<file path="config.mk">
export PLATFORM = asap7
export DESIGN_NAME = vmatrix_pg
export DESIGN_NICKNAME = d
export VERILOG_FILES = /design/src/rtl/vmx_pkg.sv /design/src/rtl/vmx_palette.sv /design/src/rtl/vmatrix_pg.sv
export SDC_FILE = /design/constraint.sdc
export NUM_CORES = 1
export LEC_CHECK = 0
export ABC_AREA = 1
export BUFFER_PORTS_ARGS = -buffer_cell BUFx2_ASAP7_75t_R
export CORE_AREA = 1 1 12.7 12.9
export CORNER = WC
export CTS_CLUSTER_SIZE = 16
export DETAILED_ROUTE_END_ITERATION = 12
export DIE_AREA = 0 0 13.7 13.9
export HOLD_SLACK_MARGIN = 12.0
export SLEW_MARGIN = 15
export SYNTH_ARGS = -nofsm -noshare
export SYNTH_HDL_FRONTEND = slang
export SYNTH_HIERARCHICAL = 1
export SYNTH_MINIMUM_KEEP_SIZE = 0
export SYNTH_SLANG_ARGS = --single-unit
</file>
<file path="constraint.sdc">
# times in ps, capacitances in fF
create_clock -name DOTCLOCK -period 350 [get_ports DOTCLOCK]
set_input_delay 35 -clock DOTCLOCK [delete_from_list [all_inputs] [get_ports DOTCLOCK]]
set_output_delay 35 -clock DOTCLOCK [all_outputs]
set_load 3 [all_outputs]
</file>
<file path="src/rtl/vmx_pkg.sv">
// Shared constants for the vmatrix_pg text-mode pixel pipeline: register map,
// cursor modes, register reset values and the default 16-entry palette.
package vmx_pkg;

    localparam logic [1:0] REG_CURSOR  = 2'd0;
    localparam logic [1:0] REG_SHAPE   = 2'd1;
    localparam logic [1:0] REG_PALETTE = 2'd2;
    localparam logic [1:0] REG_CTRL    = 2'd3;

    typedef enum logic [1:0] {
        CM_OFF    = 2'b00,
        CM_STEADY = 2'b01,
        CM_BLINK  = 2'b10,
        CM_BLINK2 = 2'b11
    } curs_mode_t;

    localparam logic [15:0] CURSOR_RST = 16'h0071;
    localparam logic [15:0] CTRL_RST   = 16'h0000;

    // Entry i sits at slice [i]; colour bits are {R,RI,G,GI,B,BI}.
    localparam logic [15:0][5:0] PAL_DEFAULT = {
        6'h3F, 6'h3C, 6'h33, 6'h30, 6'h0F, 6'h0C, 6'h03, 6'h15,
        6'h2A, 6'h28, 6'h22, 6'h20, 6'h0A, 6'h08, 6'h02, 6'h00
    };

endpackage

</file>
<file path="src/rtl/vmx_palette.sv">
// 16x6 colour palette. With VMX_PALETTE_WR_EN it is a bus-writable RAM with a
// pixel read port and a bus read port; otherwise a constant ROM of PAL_DEFAULT.
module vmx_palette
    import vmx_pkg::*;
(
`ifdef VMX_PALETTE_WR_EN
    input  logic       clk,
    input  logic       rst,
    input  logic       we,
    input  logic [3:0] widx,
    input  logic [5:0] wdata,
    input  logic [3:0] bus_idx,
    output logic [5:0] bus_col,
`endif
    input  logic [3:0] pix_idx,
    output logic [5:0] pix_col
);

`ifdef VMX_PALETTE_WR_EN
    logic [15:0][5:0] mem;

    always_ff @(posedge clk) begin
        if (rst)     mem       <= PAL_DEFAULT;
        else if (we) mem[widx] <= wdata;
    end

    // Async reads: a write on the same edge as a lookup still shows the old entry.
    assign pix_col = mem[pix_idx];
    assign bus_col = mem[bus_idx];
`else
    assign pix_col = PAL_DEFAULT[pix_idx];
`endif

endmodule

</file>
<file path="src/rtl/vmatrix_pg.sv">
// Text-mode video matrix: serializes glyph rows into RGBI pixels with palette,
// cursor and attribute blink. Palette writability is selected by VMX_PALETTE_WR_EN.
module vmatrix_pg
    import vmx_pkg::*;
#(
    parameter int GLYPH_W    = 8,
    parameter int CURS_START = 14,
    parameter int CURS_END   = 15,
    parameter bit HSYNC_NEG  = 1'b1,
    parameter bit VSYNC_NEG  = 1'b1
) (
    input  logic        DOTCLOCK,
    input  logic        RST,
    input  logic        ph2,
    input  logic        sec_pulse,
    input  logic        DE,
    input  logic        HS,
    input  logic        VS,
    input  logic [4:0]  RA,
    input  logic        cursor,
    input  logic [15:0] VDI,
    input  logic [1:0]  REG_A,
    input  logic        W_REG,
    input  logic        R_REG,
    input  logic [15:0] DBI,
    output logic [15:0] DBO,
    output logic        hsync,
    output logic        vsync,
    output logic        R,
    output logic        RI,
    output logic        G,
    output logic        GI,
    output logic        B,
    output logic        BI
);

    logic [1:0]         w_det, r_det;
    logic               wr_go, rd_go;
    logic [3:0]         curs_col;
    curs_mode_t         curs_mode;
    logic [4:0]         c_start, c_end;
    logic [3:0]         pal_idx;
    logic [1:0]         ctrl;
    logic               sec_q, div, phase;
    logic [GLYPH_W-1:0] sr, load_val;
    logic [7:0]         attr;
    logic               cur_q;
    logic [3:0]         pix_idx;
    logic [5:0]         pix_col, rgb_q;
    logic               blank, cur_show, sec_rise;
    logic [15:0]        rd_val;
    logic               unused_dbi;

    assign unused_dbi = ^DBI[15:13];

    generate
        if (GLYPH_W == 9) begin : g_w9
            assign load_val = {VDI[7:0], ctrl[1] & VDI[0]};
        end else begin : g_w8
            assign load_val = VDI[7:0];
        end
    endgenerate

`ifdef VMX_PALETTE_WR_EN
    logic [5:0] bus_col;
    logic       pal_we;
    assign pal_we = wr_go && (REG_A == REG_PALETTE);
`endif

    vmx_palette u_pal (
`ifdef VMX_PALETTE_WR_EN
        .clk     (DOTCLOCK),
        .rst     (RST),
        .we      (pal_we),
        .widx    (DBI[11:8]),
        .wdata   (DBI[5:0]),
        .bus_idx (pal_idx),
        .bus_col (bus_col),
`endif
        .pix_idx (pix_idx),
        .pix_col (pix_col)
    );

    always_comb begin
        rd_val = 16'h0000;
        case (REG_A)
            REG_CURSOR:  rd_val = {8'h00, curs_col, 2'b00, curs_mode};
            REG_SHAPE:   rd_val = {3'b000, c_end, 3'b000, c_start};
`ifdef VMX_PALETTE_WR_EN
            REG_PALETTE: rd_val = {4'h0, pal_idx, 2'b00, bus_col};
`else
            REG_PALETTE: rd_val = {4'h0, pal_idx, 8'h00};
`endif
            default:     rd_val = {14'h0000, ctrl};
        endcase
    end

    assign sec_rise = sec_pulse & ~sec_q;
    assign cur_show = cur_q && (curs_mode != CM_OFF) && (RA >= c_start) && (RA <= c_end)
                      && ((curs_mode == CM_STEADY) || phase);

    always_comb begin
        blank   = ~DE;
        pix_idx = 4'h0;
        if (cur_show)
            pix_idx = curs_col;
        else if (ctrl[0]) begin
            // Attribute blink: bg[3] becomes a blink flag, only 8 background colours.
            if (sr[GLYPH_W-1] && !(attr[3] && !phase)) pix_idx = attr[7:4];
            else                                       pix_idx = {1'b0, attr[2:0]};
        end else
            pix_idx = sr[GLYPH_W-1] ? attr[7:4] : attr[3:0];
    end

    always_ff @(posedge DOTCLOCK) begin
        if (RST) begin
            w_det     <= 2'b00;
            r_det     <= 2'b00;
            wr_go     <= 1'b0;
            rd_go     <= 1'b0;
            curs_col  <= CURSOR_RST[7:4];
            curs_mode <= curs_mode_t'(CURSOR_RST[1:0]);
            c_start   <= 5'(CURS_START);
            c_end     <= 5'(CURS_END);
            pal_idx   <= 4'h0;
            ctrl      <= CTRL_RST[1:0];
            sec_q     <= 1'b0;
            div       <= 1'b0;
            phase     <= 1'b1;
            sr        <= '0;
            attr      <= 8'h00;
            cur_q     <= 1'b0;
            rgb_q     <= 6'h00;
            DBO       <= 16'h0000;
            hsync     <= HSYNC_NEG;
            vsync     <= VSYNC_NEG;
        end else begin
            w_det <= {w_det[0], W_REG};
            r_det <= {r_det[0], R_REG};
            wr_go <= (w_det == 2'b01);
            rd_go <= (r_det == 2'b01);

            if (rd_go) DBO <= rd_val;
            if (wr_go) begin
                case (REG_A)
                    REG_CURSOR: begin
                        curs_col  <= DBI[7:4];
                        curs_mode <= curs_mode_t'(DBI[1:0]);
                    end
                    REG_SHAPE: begin
                        c_end   <= DBI[12:8];
                        c_start <= DBI[4:0];
                    end
`ifdef VMX_PALETTE_WR_EN
                    REG_PALETTE: pal_idx <= DBI[11:8];
`endif
                    REG_CTRL:   ctrl <= DBI[1:0];
                    default: ;
                endcase
            end

            // Divider only runs in every-second-edge mode so it starts clean on entry.
            sec_q <= sec_pulse;
            if (curs_mode != CM_BLINK2) div <= 1'b0;
            else if (sec_rise)          div <= ~div;
            if (sec_rise && ((curs_mode != CM_BLINK2) || div)) phase <= ~phase;

            if (ph2) begin
                sr    <= DE ? load_val : '0;
                attr  <= DE ? VDI[15:8] : 8'h00;
                cur_q <= DE & cursor;
            end else
                sr <= {sr[GLYPH_W-2:0], 1'b0};

            rgb_q <= blank ? 6'h00 : pix_col;
            hsync <= HS ^ HSYNC_NEG;
            vsync <= VS ^ VSYNC_NEG;
        end
    end

    assign {R, RI, G, GI, B, BI} = rgb_q;

endmodule

</file>
==> impl_summary.txt, run 1 <==
----------------------------------------------------
[GRT]
  Total gr overflow ... 0
  GR Util All Layers ... 5.94%
  Global-route wire length before repair ... 1450 um
  Largest net degree at the start of global routing ... 28
  Vias in the first global route ... 3,209

[Synth]
  Number of register bits inferred by synthesis ... 65
  Area contributors post-synth ... DFFHQNx1_ASAP7_75t_R (41%), OAI21x1_ASAP7_75t_R (5.8%), AO22x1_ASAP7_75t_R (5.7%)
  Post-synth top area cell ... DFFHQNx1_ASAP7_75t_R
  Proportion of netlist area held by the largest area contributor ... 40.9%
  Sequential-to-total area share from yosys stat ... 40.9%
  Top flip-flop cell by instance count after synthesis ... DFFHQNx1_ASAP7_75t_R
  Gate Count Post-Synth ... 378
  Post-synth design cell area ... 46.3 sq um
  Post-synthesis cell type count ... 28
  Warning count from the yosys run ... 33
  Share of synthesized flip-flops with an asynchronous set or reset ... 0%
  Post-synthesis average cell area ... 0.123 sq um

[Route]
  Routed wire per std cell ... 1.50 um
  Vias per Instance ... 5.64
  Pre-antenna DRT Iters ... 4
  Post-route antenna net violation count ... 0
  Total routed wire length on the M2 layer ... 378 um
  Remaining design rule violation count ... 0
  M4 Wirelength ... 46 um
  M3 WL ... 413 um
  DRC marker count from the first detailed-route iteration ... 84
  Topmost layer with routed signal wires ... M5
  Wirelength, routed ... 890 um
  Vias after detailed routing ... 3,340

[Setup path]
  Max stage delay cell, worst path ... DFFHQNx1_ASAP7_75t_R
  Worst stage delay on the critical path ... 106 ps
  Cells traversed along the worst timing path ... NAND2x1, NAND2x1, INVx1, OAI21x1, AOI21x1, NAND2x2, OAI21x1, BUFx2, BUFx3, AND3x1
  Arrival time of data at the critical path endpoint ... 473 ps
  Category of the worst setup path capture point ... register
  Worst Setup Path Type ... reg2reg
  Required @ worst endpoint ... 420 ps
  Sort of element at the start of the critical path ... register
  Max Fanout on Critical Path ... 4

[Floorplanning]
  Initial Utilization ... 34.2%
  Die height ... 13.9 um
  FP Rows ... 43
  Top Ports ... 73
  Overall die width ... 13.7 um
  Core region area ... 135 sq um
  Die area ... 190 sq um

[Power and ir drop]
  Cell Pwr Density ... 6950 nW/um^2
  Static leakage ... 747 nW
  Peak ir drop on the vdd network ... 2.32 mV

[Timing]
  Final worst-path cycle share ... 115%
  Hold Slack ... 21.7 ps
  Worst max-slew margin expressed relative to the limit ... 54.8%
  Crit path setup slack, layout ... -52.8 ps
  # setup viols final ... 6
  Shortest period the worst path allows ... 403 ps
  Setup skew after layout ... 6.01 ps
  Final setup TNS ... -264 ps
  Max Slew Vio Count ... 0
  Achievable clock frequency ... 2480 MHz
  Actual slew at the worst max-slew pin ... 145 ps
  Setup repair after global routing missed its margin ... true
  Hold violation total from the final report ... 0

[Finish]
  Commonest cells after routing, fill and taps aside ... BUFx2_ASAP7_75t_R (141), DFFHQNx1_ASAP7_75t_R (65), INVx1_ASAP7_75t_R (58), AND2x2_ASAP7_75t_R (26), NOR2x1_ASAP7_75t_R (25)
  Most common cell after layout, fill and taps aside ... BUFx2_ASAP7_75t_R
  Final layout net count ... 550
  Total area of multi-input combinational cells ... 21.2 sq um
  Layout overhead on the synthesized area ... 28.4%
  Diodes inserted ... 0
  Count of fill cells added during filler insertion ... 724
  Share of post-route cells with drive strength above 1 ... 45.8%
  Register area ... 19.0 sq um

[Clock network]
  Root buffer cell ... BUFx4_ASAP7_75t_R
  CTS tree ... built
  Clock tree buffer depth ... 2
  Clock-pin transition on the worst setup and hold timing paths ... 34 ps
  Source-to-sink clock delay at the later pin of the worst-skew pair ... 90 ps
  Htree depth ... 3
  Num Clock Sinks ... 65
  Cts bufs inserted ... 9

[Placement]
  Worst setup timing slack at the placement stage ... -50.4 ps
  Placed wire-length estimate after detailed placement ... 688 um
  Number of buffers inserted by port buffering ... 66
  Final RePlAce weighted congestion ... 0.534

[Run status]
  Outcome ... finished with violations
  Failing checks ... negative setup slack

[Hold path]
  Worst min-delay path category ... in2reg

[Run]
  Number of max-cap violations ... 0

----------------------------------------------------
[synthesized netlist by cell type, types with 2 or more instances]
| library cell | count |
|---|---|
| AOI21x1_ASAP7_75t_R | 8 |
| AO22x1_ASAP7_75t_R | 20 |
| INVx3_ASAP7_75t_R | 4 |
| AOI22x1_ASAP7_75t_R | 2 |
| INVx1_ASAP7_75t_R | 60 |
| NAND2x2_ASAP7_75t_R | 2 |
| INVx2_ASAP7_75t_R | 5 |
| BUFx2_ASAP7_75t_R | 26 |
| OA211x2_ASAP7_75t_R | 15 |
| AND2x2_ASAP7_75t_R | 26 |
| OA21x2_ASAP7_75t_R | 11 |
| BUFx6f_ASAP7_75t_R | 2 |
| BUFx3_ASAP7_75t_R | 8 |
| NAND2x1_ASAP7_75t_R | 24 |
| OAI22x1_ASAP7_75t_R | 2 |
| DFFHQNx1_ASAP7_75t_R | 65 |
| NOR2x1_ASAP7_75t_R | 25 |
| AND3x1_ASAP7_75t_R | 14 |
| OAI21x1_ASAP7_75t_R | 23 |
| AO21x1_ASAP7_75t_R | 18 |
| OR3x1_ASAP7_75t_R | 11 |
[state kept, by name, indices dropped and copies added (netlist names), 2 cells and up]
register	count
sr	8
rgb_q	6
curs_col	4
DBO	13
c_end	5
attr	8
curs_mode	2
ctrl	2
w_det	2
c_start	5
r_det	2
[final timing paths]
kind,from,end,slack (ps),depth (start not counted)
worst min-delay path,VDI[0],sr[0]$_SDFF_PP0_,22,4
worst max-delay path,c_end[2]$_SDFFE_PP1P_,rgb_q[1]$_SDFF_PP0_,-53,10
worst min register to register,r_det[0]$_SDFF_PP0_,r_det[1]$_SDFF_PP0_,74,1
worst max register to register,c_end[2]$_SDFFE_PP1P_,rgb_q[1]$_SDFF_PP0_,-53,10
[report_power, final]
part	total (mW)	internal, mW	switching (mW)	leakage, nW
Combinational	0.0617	0.0306	0.0305	520
Sequential	0.183	0.180	0.00292	181
Clock	0.168	0.107	0.0617	47.0
Total	0.413	0.317	0.0951	747
[layout make-up]
| type | count | area share (%) |
|---|---|---|
| Clock buffer | 15 | 4.02 |
| Clock inverter | 1 | 0.123 |
| Inverter | 69 | 5.45 |
| Multi-Input combinational cell | 206 | 35.7 |
| Sequential cell | 65 | 31.9 |
| Tap cell | 86 | 4.22 |
| Tie cell | 3 | 0.221 |
| Timing Repair Buffer | 147 | 18.4 |
[routing by layer]
metal / vias up / track usage (%)
M7: - / 0
M1: 1446 / -
M3: 131 / 10.7
M2: 1708 / 13.3
M4: 55 / 1.97
M6: 0 / 0
M5: 0 / 3.24
[worst max-delay path, delay by kind of cell, from the launching register on]
| kind | cells | cell delay, ps |
|---|---|---|
| AOI/OAI and AO/OA | 3 | 80 |
| and+or+nand+nor | 4 | 114 |
| buffers and inverters | 3 | 80 |
| DFF | 1 | 106 |
[cell families (layout without fill, tap and decap cells)]
kind of cell	Yosys count	count (layout)	share of synthesized area [%]
compound gates	102	102	25.5
buf+inv	106	232	13.4
flops	65	65	40.9
other cells	1	3	0.0945
simple gates	104	104	20.1
[per-stage QoR]
stage | total power [mW] | area [sq um] | instances | util [%]
after detailed placement | 0.244 | 53.5 | 530 | 39.5
after global placement | 0.244 | 53.5 | 530 | 39.5
final | 0.413 | 59.4 | 592 | 43.9
after global routing | 0.426 | 59.4 | 592 | 43.9
after floorplan | 0.229 | 46.4 | 380 | -
after CTS | 0.416 | 59.3 | 590 | 43.8
[repair_timing]
item	4_1_cts	5_1_grt
endpoints found under the setup margin	6	6
pin swaps	6	7
endpoints found under the hold margin	40	1
setup buffers	1	1
hold buffers	43	1
resized for setup	3	3
Note: power is estimated with default switching activity, not from simulation.
==> inputs of run 2 (changes only) <==
--- a/config.mk
+++ b/config.mk
@@ -12,7 +12,8 @@
 export CTS_CLUSTER_SIZE = 16
 export DETAILED_ROUTE_END_ITERATION = 12
 export DIE_AREA = 0 0 13.7 13.9
-export HOLD_SLACK_MARGIN = 12.0
+export HOLD_SLACK_MARGIN = 2.0
+export PLACE_DENSITY_LB_ADDON = 0.12
 export SLEW_MARGIN = 15
 export SYNTH_ARGS = -nofsm -noshare
 export SYNTH_HDL_FRONTEND = slang
==> impl_summary.txt, run 2 (synthesis gave the netlist of run 1 again) <==
----------------------------------------------------
[Timing]
  # setup viols final ... 6
  Hold violation total from the final report ... 0
  Shortest period the worst path allows ... 393 ps
  Max Slew Vio Count ... 0
  Worst max-slew margin expressed relative to the limit ... 60.9%
  Crit path setup slack, layout ... -43.2 ps
  Hold Slack ... 9.88 ps
  Achievable clock frequency ... 2540 MHz
  Setup skew after layout ... 6.10 ps
  Setup repair after global routing missed its margin ... true
  Final setup TNS ... -205 ps
  Actual slew at the worst max-slew pin ... 125 ps
  Final worst-path cycle share ... 112%

[Clock network]
  CTS tree ... built
  Source-to-sink clock delay at the later pin of the worst-skew pair ... 91 ps
  Clock-pin transition on the worst setup and hold timing paths ... 32 ps
  Root buffer cell ... BUFx4_ASAP7_75t_R
  Htree depth ... 3
  Clock tree buffer depth ... 2
  Cts bufs inserted ... 9
  Num Clock Sinks ... 65

[Run status]
  Outcome ... finished with violations
  Failing checks ... negative setup slack

[Finish]
  Layout overhead on the synthesized area ... 28.1%
  Largest registers ... DBO x13, attr x8, sr x8
  Largest register by flop count ... DBO
  Commonest cells after routing, fill and taps aside ... BUFx2_ASAP7_75t_R (144), DFFHQNx1_ASAP7_75t_R (65), INVx1_ASAP7_75t_R (57), AND2x2_ASAP7_75t_R (26), NOR2x1_ASAP7_75t_R (25)
  Number of flip-flops under the largest register name ... 13
  Share of post-route cells with drive strength above 1 ... 46.1%
  Final cell utilization of the core ... 43.8%
  Most common cell after layout, fill and taps aside ... BUFx2_ASAP7_75t_R
  Count of fill cells added during filler insertion ... 729
  Final layout net count ... 555
  Diodes inserted ... 0

[Setup path]
  Reg-to-reg critical path endpoint ... rgb_q[4]$_SDFF_PP0_
  Register-to-register path setup slack ... -43 ps
  Worst stage delay on the critical path ... 97 ps
  Required @ worst endpoint ... 419 ps
  Number of cell instances on the worst register-to-register path ... 12
  R2r startpoint ... curs_mode[1]$_SDFFE_PP0P_
  Cell type with the highest occurrence count on the critical path ... NAND2x1_ASAP7_75t_R
  Sort of element at the start of the critical path ... register
  Max stage delay cell, worst path ... DFFHQNx1_ASAP7_75t_R
  Worst Setup Path Type ... reg2reg
  Instance count on the critical path ... 12
  Buffering stage count on the worst path with inverters included ... 3
  Category of the worst setup path capture point ... register
  Cells traversed along the worst timing path ... INVx2, NAND2x1, NAND2x1, INVx1, NAND2x1, AOI21x1, NAND2x2, OAI21x1, INVx3, NAND2x1, AOI21x1, AND3x1
  Arrival time of data at the critical path endpoint ... 462 ps
  Max Fanout on Critical Path ... 4
  Cell family with the largest share of critical-path delay ... simple AND/OR/NAND/NOR gates

[Floorplanning]
  FP Rows ... 43
  Initial Utilization ... 34.2%
  Die area ... 190 sq um
  Core region area ... 135 sq um
  Die height ... 13.9 um
  Top Ports ... 73
  Overall die width ... 13.7 um

[Hold path]
  Worst Min Path Start ... DBI[8]
  Worst min-delay path category ... in2reg
  Hold Crit Depth ... 3
  Destination of the worst hold path ... c_end[0]$_SDFFE_PP1P_

[Route]
  Post-route antenna net violation count ... 0
  M3 WL ... 407 um
  Pre-antenna DRT Iters ... 5
  Vias per Instance ... 5.69
  Routed wire per std cell ... 1.54 um
  Remaining design rule violation count ... 0
  DRC marker count from the first detailed-route iteration ... 65
  Vias after detailed routing ... 3,391
  Total routed wire length on the M2 layer ... 408 um
  M4 Wirelength ... 53 um
  Topmost layer with routed signal wires ... M5
  Wirelength, routed ... 919 um

[GRT]
  Largest net degree at the start of global routing ... 29
  Total gr overflow ... 0
  Global-route wire length before repair ... 1500 um
  GR Util All Layers ... 6.19%
  Vias in the first global route ... 3,311

[Power and ir drop]
  Static leakage ... 749 nW
  Peak ir drop on the vdd network ... 3.03 mV
  Cell Pwr Density ... 6570 nW/um^2

[Placement]
  Placed wire-length estimate after detailed placement ... 695 um
  Worst setup timing slack at the placement stage ... -49.7 ps
  Final RePlAce weighted congestion ... 0.547
  Number of buffers inserted by port buffering ... 66

[Run]
  Number of max-cap violations ... 0

----------------------------------------------------
[run 2: cell count changes in the layout (fill, tap and decap cells not counted)]
cell / change
NAND2x1_ASAP7_75t_R: +2
INVx3_ASAP7_75t_R: -1
INVx1_ASAP7_75t_R: -1
INVx2_ASAP7_75t_R: +1
BUFx24_ASAP7_75t_R: -1
BUFx2_ASAP7_75t_R: +3
NAND2x2_ASAP7_75t_R: -2
BUFx3_ASAP7_75t_R: +3
[run 2: through the flow]
step	cell area, sq um	instances	total power [mW]
CTS	58.9	590	0.393
floorplan	46.4	380	0.229
global route	59.3	596	0.402
detailed placement	53.6	532	0.245
finish	59.3	596	0.390
global placement	53.6	532	0.244
[run 2: timing repair]
| action | CTS | global route |
|---|---|---|
| hold buffers | 36 | 4 |
| pin swaps | 9 | 3 |
| cloned | 0 | 0 |
| setup endpoints to repair | 6 | 6 |
| resized for setup | 2 | 1 |
| setup buffers | 7 | 2 |
| endpoints found under the hold margin | 34 | 5 |
[run 2: how the worst max path moves through the flow]
| stage | start | endpoint |
|---|---|---|
| after CTS | curs_mode[1]$_SDFFE_PP0P_ | rgb_q[4]$_SDFF_PP0_ |
| after floorplan | c_start[1]$_SDFFE_PP1P_ | rgb_q[0]$_SDFF_PP0_ |
| after detailed placement | c_end[1]$_SDFFE_PP1P_ | rgb_q[4]$_SDFF_PP0_ |
| final | curs_mode[1]$_SDFFE_PP0P_ | rgb_q[4]$_SDFF_PP0_ |
| after global routing | curs_mode[1]$_SDFFE_PP0P_ | rgb_q[0]$_SDFF_PP0_ |
| after global placement | c_end[1]$_SDFFE_PP1P_ | rgb_q[2]$_SDFF_PP0_ |
[run 2: where the power goes]
group	switching (mW)	internal, mW	total [mW]
sequential	0.00272	0.180	0.183
combinational	0.0302	0.0305	0.0611
clock	0.0601	0.0855	0.146
[run 2: routing by layer]
metal | vias to the layer above | GRT usage (%)
M6 | 0 | 0
M1 | 1455 | -
M7 | - | 0
M4 | 46 | 2.30
M5 | 0 | 3.39
M2 | 1750 | 14.0
M3 | 140 | 11.0
[run 2: cell type report]
cell class	instances	area, sq um	area share (%)
Tap cell	86	2.51	4.23
Sequential cell	65	19.0	32.0
Clock buffer	15	2.03	3.42
Timing Repair Buffer	152	11.3	19.1
Multi-Input combinational cell	206	21.1	35.6
Inverter	69	3.25	5.48
Tie cell	3	0.131	0.221
[run 2: tightest hold or removal path, cell delays in order]
cell and delay [ps]:
BUFx2_ASAP7_75t_R 23, AND3x1_ASAP7_75t_R 23, OR3x1_ASAP7_75t_R 42
